### src/rtl/apb_chk_pkg.sv
// Shared types and helpers for the APB4 protocol checker.
package apb_chk_pkg;

  // Monitor phase for the sample being evaluated.
  typedef enum logic [1:0] {
    StIdle,
    StSetup,
    StAccess
  } chk_state_e;

  // Bit positions inside err_pulse / err_sticky.
  localparam int unsigned ERR_ILLEGAL   = 0;
  localparam int unsigned ERR_UNSTABLE  = 1;
  localparam int unsigned ERR_TIMEOUT   = 2;
  localparam int unsigned ERR_MULTI_SEL = 3;
  localparam int unsigned ERR_STRB_READ = 4;
  localparam int unsigned NUM_ERR       = 5;

  // The capture record is sized for the widest supported bus; narrower buses are zero-extended.
  localparam int unsigned MaxSelW  = 32;
  localparam int unsigned MaxAddrW = 64;
  localparam int unsigned MaxDataW = 128;
  localparam int unsigned MaxStrbW = MaxDataW / 8;

  // Setup-phase fields that must hold steady through the access phase.
  typedef struct packed {
    logic [MaxSelW-1:0]  psel;
    logic [MaxAddrW-1:0] paddr;
    logic                pwrite;
    logic [MaxDataW-1:0] pwdata;
    logic [MaxStrbW-1:0] pstrb;
    logic [2:0]          pprot;
  } setup_t;

  // Increment that sticks at max_val; counters up to 32 bits wide.
  function automatic logic [31:0] sat_inc(input logic [31:0] val, input logic [31:0] max_val);
    return (val >= max_val) ? val : val + 32'd1;
  endfunction

endpackage

### src/rtl/apb_chk_stats.sv
// Saturating statistics: completed transfers, violation cycles and longest wait run.
module apb_chk_stats
  import apb_chk_pkg::*;
#(
  parameter int unsigned CNT_WIDTH = 16
) (
  input  logic                 clk_i,
  input  logic                 rst_i,
  input  logic                 done_i,
  input  logic                 err_i,
  input  logic [CNT_WIDTH-1:0] wait_i,
  output logic [CNT_WIDTH-1:0] xfer_cnt_o,
  output logic [CNT_WIDTH-1:0] err_cnt_o,
  output logic [CNT_WIDTH-1:0] max_wait_o
);

  localparam logic [31:0] CntMax = 32'({CNT_WIDTH{1'b1}});

  logic [CNT_WIDTH-1:0] xfer_cnt_q, xfer_cnt_d;
  logic [CNT_WIDTH-1:0] err_cnt_q, err_cnt_d;
  logic [CNT_WIDTH-1:0] max_wait_q, max_wait_d;

  // Next-state counters, all saturating at all-ones.
  always_comb begin
    xfer_cnt_d = xfer_cnt_q;
    err_cnt_d  = err_cnt_q;
    max_wait_d = max_wait_q;
    if (done_i) begin
      xfer_cnt_d = CNT_WIDTH'(sat_inc(32'(xfer_cnt_q), CntMax));
      if (wait_i > max_wait_q) max_wait_d = wait_i;
    end
    if (err_i) err_cnt_d = CNT_WIDTH'(sat_inc(32'(err_cnt_q), CntMax));
  end

  // Counter registers.
  always_ff @(posedge clk_i or posedge rst_i) begin
    if (rst_i) begin
      xfer_cnt_q <= '0;
      err_cnt_q  <= '0;
      max_wait_q <= '0;
    end else begin
      xfer_cnt_q <= xfer_cnt_d;
      err_cnt_q  <= err_cnt_d;
      max_wait_q <= max_wait_d;
    end
  end

  assign xfer_cnt_o = xfer_cnt_q;
  assign err_cnt_o  = err_cnt_q;
  assign max_wait_o = max_wait_q;

endmodule

### config.mk
export PLATFORM = asap7
export DESIGN_NAME = apb_chk_stats
export DESIGN_NICKNAME = d
export VERILOG_FILES = /design/src/rtl/apb_chk_pkg.sv /design/src/rtl/apb_chk_stats.sv
export SDC_FILE = /design/constraint.sdc
export NUM_CORES = 1
export LEC_CHECK = 0
export BUFFER_PORTS_ARGS = -buffer_cell BUFx2_ASAP7_75t_R
export CAP_MARGIN = 20
export CORE_ASPECT_RATIO = 1.5
export CORE_UTILIZATION = 55
export CORNER = TC
export CTS_CLUSTER_DIAMETER = 10
export DETAILED_ROUTE_END_ITERATION = 12
export PLACE_DENSITY_LB_ADDON = 0.12
export REMOVE_ABC_BUFFERS = 1
export SLEW_MARGIN = 20
export SYNTH_ARGS = -nofsm -noshare
export SYNTH_HDL_FRONTEND = slang
export SYNTH_SLANG_ARGS = --single-unit
### constraint.sdc
# times in ps, capacitances in fF
create_clock -name clk_i -period 430 [get_ports clk_i]
set_input_delay 86 -clock clk_i [delete_from_list [all_inputs] [get_ports clk_i]]
set_output_delay 86 -clock clk_i [all_outputs]
set_load 1 [all_outputs]
==> summary by stage, run 1 <==
STA
The measured slew at the worst slew-check pin is between 200 and 250 ps. The number of setup violations in the final report is 0. Setup repair after global routing left no endpoint under its margin.

Derived from the worst setup path, the maximum achievable clock frequency is 2.73 GHz. The minimum period implied by the final worst setup slack is 366 ps. The clock arrives with 5.60 ps of skew. The share of the clock period used by the worst path is a little under nine tenths. The total count of hold-check failures in the final report came to 0.

The count of final max-slew check failures is 0. Summed over all failing endpoints, the final setup total negative slack is 0 ps. The relative max-transition margin is about a third.

Layout
The count of inserted antenna diode cells is 0. The share of layout cells above drive strength 1 is 39.3%. In the layout the commonest cells are BUFx2_ASAP7_75t_R, INVx1_ASAP7_75t_R, DFFASRHQNx1_ASAP7_75t_R, TIEHIx1_ASAP7_75t_R, OA21x2_ASAP7_75t_R. The net count of the finished layout is 404.

The most frequent standard cell in the layout excluding fill and tap cells is BUFx2_ASAP7_75t_R. The growth of design area from synthesis to finish is 24.8%. The final cell count without fillers is between 400 and 500.

Power
The share of power burned in registers is between 30% and 40%. IR analysis of the VDD net gives a maximum drop of 2.68 mV. Net switching is 36.1% of the power. The portion of total power attributed to combinational logic is about half. For this design the total switching power over the nets is around 220 uW. The internal cell power is a little under 400 uW.

The reported leakage power is ~32 nW. The clock power share is between 10% and 20%. The total power divided by cell area is 12700 nW/um^2.

Drt
The routed length per placed instance is 1.60 um. In this run the remaining antenna-violating nets after routing total 0. In the routed design, unresolved DRC markers number 0. The routed layout has around 2800 vias. For this run, the detailed router's first-pass iteration total came to 4. The final routed wirelength across all metal layers is around 730 um. The routed via count divided by cell count is 6.13. In this run, the number of DRC markers left after iteration 0 of detailed routing was 15.

Yosys
The cell accounting for the most synthesized area is DFFASRHQNx1_ASAP7_75t_R. A synthesized cell averages approximately 0.15 um^2. Synthesis handed over a netlist of around 270 instances. Summing the sequential cell areas from Yosys gives a little under half of the chip area. For this run, the number of Yosys warnings is 1. The count of unique library cells instantiated by Yosys is 27. The share of synthesized area in the top cell type comes to around 47%. The cell area after synthesis is 38.8 um^2. In this run, synthesis produced a sequential element count of 48. Yosys attributes the largest share of cell area to DFFASRHQNx1_ASAP7_75t_R, XNOR2x2_ASAP7_75t_R, INVx1_ASAP7_75t_R.

Clock tree
Clock latency on the worst-skew pair, taken at its later pin, is 57 ps. For this design, the CTS-stage hold fixing added 0 buffers. TritonCTS built the clock tree.

The clock transition at the registers of the reported paths is about 42 ps. In this run, CTS created clock tree buffers numbering 5. Post-CTS timing repair inserted 0 buffers for setup. After clock tree synthesis, the repair step resized 0 gates.

The CTS sink count is 48. In this run the deepest clock path goes through 2 buffers. CTS placed an instance of BUFx2_ASAP7_75t_R at the clock tree root.

The H-tree depth is 2.

Die
The initial utilization of the core area, before any placement, comes to 57.0%. The height of the chip is 12.3 um. The initialized floorplan defines 37 standard-cell rows. The top-level I/O count is between 60 and 70. The area of the core is 68.0 um^2. The die covers around 110 um^2. The width of the die is between 8 and 9 um.

Outcome
The flow ran to the end, and the final reports show no timing, DRC or antenna violations.

Worst setup path
The element type at the critical path start is a flip-flop. The critical path goes through OR4x1, OR5x1, OR4x1, OR5x1, AND2x2, AOI21x1. The worst reg2reg path startpoint is err_cnt_o[1]. Data arrives at the worst endpoint at between 400 and 500 ps. The type of the worst setup path is reg2reg.

Tracing the worst setup path back leads to its startpoint at err_cnt_o[1]. The maximum fanout along the worst path is 4. The worst setup slack for register-to-register paths is roughly 64 ps. For the worst setup path, the data required time is 472 ps. The longest individual stage delay on the worst path is just over 80 ps. The kind of capture point of the worst setup path is a flip-flop. Among all stages on the critical path, the largest delay is contributed by DFFASRHQNx1_ASAP7_75t_R.

Global route
Global routing used just under 9% of the available tracks. The remaining global-route overflow is 0. Entering global routing, the biggest net connects between 40 and 50 pins.

The number of global-route vias before repair is about 2800. The wire length of the first global-routing pass is 1.23 mm.

Placed design
The HPWL after detailed placement is ~570 um. The number of cells after detailed placement is 451. In this run the tool buffered the top-level ports with 67 buffer cells. Routability-driven placement finished with a final weighted congestion of approximately 0.53.

Job
The tool flagged a number of max-cap violations equal to 0.

Hold path
The start point of the worst min-delay path is wait_i[15]. The type of the most critical hold path is in2reg.
==> cells in the mapped netlist <==
master	instances
INVx1_ASAP7_75t_R	52
DFFASRHQNx1_ASAP7_75t_R	48
OA21x2_ASAP7_75t_R	22
AO21x1_ASAP7_75t_R	20
XNOR2x2_ASAP7_75t_R	17
XOR2x2_ASAP7_75t_R	11
AND2x2_ASAP7_75t_R	10
NOR2x1_ASAP7_75t_R	10
OR3x1_ASAP7_75t_R	10
OR4x1_ASAP7_75t_R	9
OAI21x1_ASAP7_75t_R	8
OR2x2_ASAP7_75t_R	7
OR5x1_ASAP7_75t_R	7
AND4x1_ASAP7_75t_R	5
AO22x1_ASAP7_75t_R	5
NAND2x1_ASAP7_75t_R	4
BUFx2_ASAP7_75t_R	3
OA211x2_ASAP7_75t_R	3
OA22x2_ASAP7_75t_R	3
AND5x1_ASAP7_75t_R	2
AOI211x1_ASAP7_75t_R	2
AOI22x1_ASAP7_75t_R	2
AO32x1_ASAP7_75t_R	1
AOI21x1_ASAP7_75t_R	1
BUFx3_ASAP7_75t_R	1
MAJx2_ASAP7_75t_R	1
TIEHIx1_ASAP7_75t_R	1
==> sequential cells by signal, indices dropped and copies added (netlist names) <==
| signal | count |
|---|---|
| err_cnt_o | 16 |
| max_wait_o | 16 |
| xfer_cnt_o | 16 |
==> area by class of cell <==
| cell class | count | area, um^2 |
|---|---|---|
| clock buffers | 7 | 0.642 |
| fillers | 405 | 19.6 |
| inverters | 52 | 2.29 |
| multi-input cells | 160 | 17.9 |
| flip-flops and latches | 48 | 18.2 |
| well taps | 74 | 2.16 |
| tie cells | 48 | 2.10 |
| repair buffers | 69 | 5.06 |
==> metrics by stage <==
stage | power, mW | util, % | worst slack, ps | hold slack (ps) | cell area, um^2
2_1_floorplan | 0.469 | - | 37.0 | 64.1 | 40.5
3_3_place_gp | 0.553 | 70.2 | 59.5 | 68.4 | 47.7
3_5_place_dp | 0.557 | 70.2 | 55.7 | 70.7 | 47.7
4_1_cts | 0.617 | 71.2 | 65.7 | 45.3 | 48.4
5_1_grt | 0.640 | 71.2 | 57.3 | 41.3 | 48.4
6_report | 0.615 | 71.2 | 64.2 | 45.9 | 48.4
==> power by group through the flow <==
stage | logic, mW | clock network (mW) | registers (mW)
3_3_place_gp | 0.304 | 0 | 0.249
5_1_grt | 0.322 | 0.0686 | 0.250
2_1_floorplan | 0.227 | 0 | 0.242
4_1_cts | 0.308 | 0.0643 | 0.245
6_report | 0.306 | 0.0641 | 0.246
3_5_place_dp | 0.306 | 0 | 0.250
==> cells by family (layout without fill, tap and decap cells) <==
family | after synthesis | count (layout) | share of synthesized area [%]
buf+inv | 56 | 128 | 6.66
flops | 48 | 48 | 47.0
compound gates | 67 | 67 | 18.7
fa+ha+maj | 1 | 1 | 0.339
other cells | 1 | 48 | 0.113
simple gates | 64 | 64 | 15.7
xor+xnor | 28 | 28 | 11.6
==> routing by layer <==
layer | wire (um) | part of all wire [%] | up-vias | GRT usage (%)
M7 | 0 | 0 | - | 0
M6 | 0 | 0 | 0 | 0
M5 | 41 | 5.6 | 0 | 3.60
M4 | 76 | 10 | 48 | 4.17
M3 | 397 | 54 | 172 | 19.6
M2 | 218 | 30 | 1511 | 15.0
M1 | - | - | 1076 | -
==> worst max-delay path: cells and delay by family (launching register included) <==
kind	cells	cell delay, ps
flops	1	81
simple gates	5	257
compound gates	1	12
==> worst paths after layout <==
path / endpoint / cells past startpoint
max in group asynchronous: max_wait_o[3] / 2
worst min register to register: err_cnt_o[14] / 1
worst min-delay path: max_wait_o[15] / 2
worst max register to register: err_cnt_o[14] / 6
worst max-delay path: err_cnt_o[14] / 6
min in group asynchronous: max_wait_o[11] / 2
Note: power is estimated with default switching activity, not from simulation.
==> run 2, diff against run 1 <==
--- a/config.mk
+++ b/config.mk
@@ -8,8 +8,9 @@
 export BUFFER_PORTS_ARGS = -buffer_cell BUFx2_ASAP7_75t_R
 export CAP_MARGIN = 20
 export CORE_ASPECT_RATIO = 1.5
-export CORE_UTILIZATION = 55
+export CORE_UTILIZATION = 56
 export CORNER = TC
+export CTS_BUF_LIST = BUFx8_ASAP7_75t_R
 export CTS_CLUSTER_DIAMETER = 10
 export DETAILED_ROUTE_END_ITERATION = 12
 export PLACE_DENSITY_LB_ADDON = 0.12
==> run 2 against run 1 <==
Compared with the run above: wire length decreased by 2.5%; non-clock buffer count is the same; critical path depth did not move; clock skew is 3.2 ps lower; largest power group unchanged; first-iteration DRC count is 140% higher; fmax grew 1.1%.
==> summary by stage, run 2 (same netlist as run 1, synthesis figures left out) <==
Placed design
The placed instance area is about 48 um^2. The wire-length estimate of the detail-placed layout is 564 um. Counting tap cells, the placed design contains a total of approximately 450 instances. During placement, the flow inserted port buffers numbering 67. The worst slack at placement is around 57 ps.

The final weighted congestion in routability-driven placement is between 0.5 and 0.6.

Drt
The final routed wirelength across all metal layers is 716 um. For this block, the initial DRC count from the detailed router was 36. The remaining antenna violation count after routing is 0. The first detailed-routing pass took 4 iterations. For this block, the via count after detailed routing is 2751. After detailed routing, the number of remaining DRC violations is 0. The routed length per placed instance is about 1.6 um.

Dividing the detail-routed via count by the number of cells gives between 6 and 7.

STA
The total count of hold-check failures in the final report was 0. The number of setup violations in the final report is 0. Setup slack closes at 68.3 ps. The measured slew at the worst slew-check pin is slightly above 200 ps. Measured against its own limit, the worst slew margin works out to between 30 and 40%. The clock arrives with 2.39 ps of skew. The peak clock frequency supported by timing is 2.76 GHz.

The final critical path takes up 84.1% of the cycle. The worst path in the final design needs a cycle of about 360 ps, including I/O delays and setup. The count of final max-slew check failures is 0. Setup total negative slack on the finished layout was measured at 0 ps.

Setup repair after global routing left no endpoint under its margin.

Layout
The count of inserted antenna diode cells is 0. The share of layout cells above drive strength 1 is approximately two fifths. After filler insertion, the fill cell instance count of the layout stands at ~370. The area of all placed cells without fillers is between 40 and 50 um^2. The final cell count without fillers is 458. The growth of design area from synthesis to finish is 25.7%. The net count of the finished layout is a little over 400. The most frequent standard cell in the layout excluding fill and tap cells is BUFx2_ASAP7_75t_R. The top cell types in the final layout, fill and taps aside, are BUFx2_ASAP7_75t_R, INVx1_ASAP7_75t_R, DFFASRHQNx1_ASAP7_75t_R, TIEHIx1_ASAP7_75t_R, OA21x2_ASAP7_75t_R.

Power
The share of total power dissipated in sequential elements is between 30% and 40%. The worst supply voltage drop on vdd is 2.93 mV. Summed over all nets, the switching power comes to around 220 uW.

The clock power share is between 10% and 20%. In this run the power density over the cells is approximately 13000 nW/um^2. Combinational logic burns around half of the power. The internal cell power is around 400 uW. The reported leakage power is approximately 32 nW. Of the total power, the share spent switching nets is 35.2%.

Global route
The pin count of the biggest net entering global routing is between 40 and 50. The first global-routing pass estimated 1.20 mm of wire. The remaining global-route overflow is 0. The number of global-route vias before repair is between 2000 and 3000.

The overall track demand over capacity in global routing is between 8 and 9%.

Worst setup path
In this run the worst setup path begins at err_cnt_o[1]. The signal on the critical path passes through OR4x1, OR5x1, OR4x1, OR5x1, NOR2x1, OR2x2. The number of stages on the worst setup path is 6. The setup path with the least slack is of type reg2reg. The buffers plus inverters on the worst setup path is 0. The element type at the critical path start is a flip-flop. Setup slack on the worst reg-to-reg path comes out at roughly 70 ps. The timing endpoint of the critical path is err_cnt_o[15]. The reg-to-reg endpoint is err_cnt_o[15].

The depth of the worst register-to-register path is 6. In this run the critical register-to-register path is launched from err_cnt_o[1]. Of all nets on the critical path, the largest fanout is 4. The largest individual stage delay along the critical path comes from the cell DFFASRHQNx1_ASAP7_75t_R. In this design, the stage delay of the slowest critical-path cell is ~74 ps. STA classifies the critical path endpoint as a flip-flop. At the worst endpoint, the required time is between 400 and 500 ps. The critical path arrival is about 390 ps. Among cell families on the critical path, the largest total delay comes from simple AND/OR/NAND/NOR gates.

Clock tree
The latest clock arrival within the worst-skew pair is around 48 ps. The post-cts resize count is 0. The number of buffers created by CTS is 5. Clock-pin slew was measured on the worst setup and hold paths at around 17 ps. Once the clock tree was built, the setup fixing pass inserted 0 buffers. The clock root buffer is BUFx8_ASAP7_75t_R. The H-tree was split into 2 levels.

The CTS sink count is between 40 and 50. The clock tree buffer depth is 2. Hold repair after CTS inserted 0 buffers. TritonCTS built the clock tree.

Hold path
The startpoint identified for the worst hold timing path is wait_i[14]. The worst hold path belongs to the class in2reg. Along the worst hold path, the cell count comes to 2.

Outcome
The flow ran to the end, and the final reports show no timing, DRC or antenna violations.

Die
The die covers between 100 and 150 um^2. between 60 and 70 I/O pins were placed. The initial utilization of the core area, before any placement, comes to a little under three fifths. The width of the die is slightly below 9 um. The die is 12.2 um tall. The cell row count is 37. The core region is slightly below 70 um^2.

Job
Max-cap violations in this run came to 0.
[run 2: how the worst min path moves through the flow]
stage | end
final | max_wait_o[14]
after global routing | max_wait_o[15]
after CTS | max_wait_o[14]
after detailed placement | err_cnt_o[14]
after global placement | err_cnt_o[14]
after floorplan | err_cnt_o[14]
[run 2: metal layers]
layer / vias to the layer above / wire length (um) / GRT usage (%)
M7: - / 0 / 0
M5: 0 / 35 / 3.07
M1: 1076 / - / -
M3: 146 / 393 / 20.2
M6: 0 / 0 / 0
M2: 1489 / 222 / 14.6
M4: 40 / 64 / 3.69
[run 2: final cells by class]
type / instances / area (um^2) / share of cell area, %
Clock buffer: 5 / 0.875 / 1.80
Clock inverter: 2 / 0.102 / 0.210
Inverter: 52 / 2.29 / 4.70
Multi-Input combinational cell: 160 / 17.9 / 36.8
Sequential cell: 48 / 18.2 / 37.4
Tap cell: 74 / 2.16 / 4.43
Tie cell: 48 / 2.10 / 4.31
Timing Repair Buffer: 69 / 5.06 / 10.4
[run 2: power by group through the flow]
stage	Combinational [mW]	Sequential [mW]	Clock [mW]
final	0.307	0.247	0.0820
after global routing	0.322	0.251	0.0867
after CTS	0.309	0.247	0.0828
after detailed placement	0.308	0.250	0
after global placement	0.304	0.249	0
after floorplan	0.227	0.242	0
[run 2: metrics by stage]
stage / util [%] / hold slack [ps] / power (mW)
5_1_grt: 72.2 / 62.1 / 0.660
6_report: 72.2 / 63.0 / 0.635
3_5_place_dp: 70.8 / 68.5 / 0.557
2_1_floorplan: - / 64.1 / 0.469
3_3_place_gp: 70.8 / 68.1 / 0.553
4_1_cts: 72.2 / 62.8 / 0.638
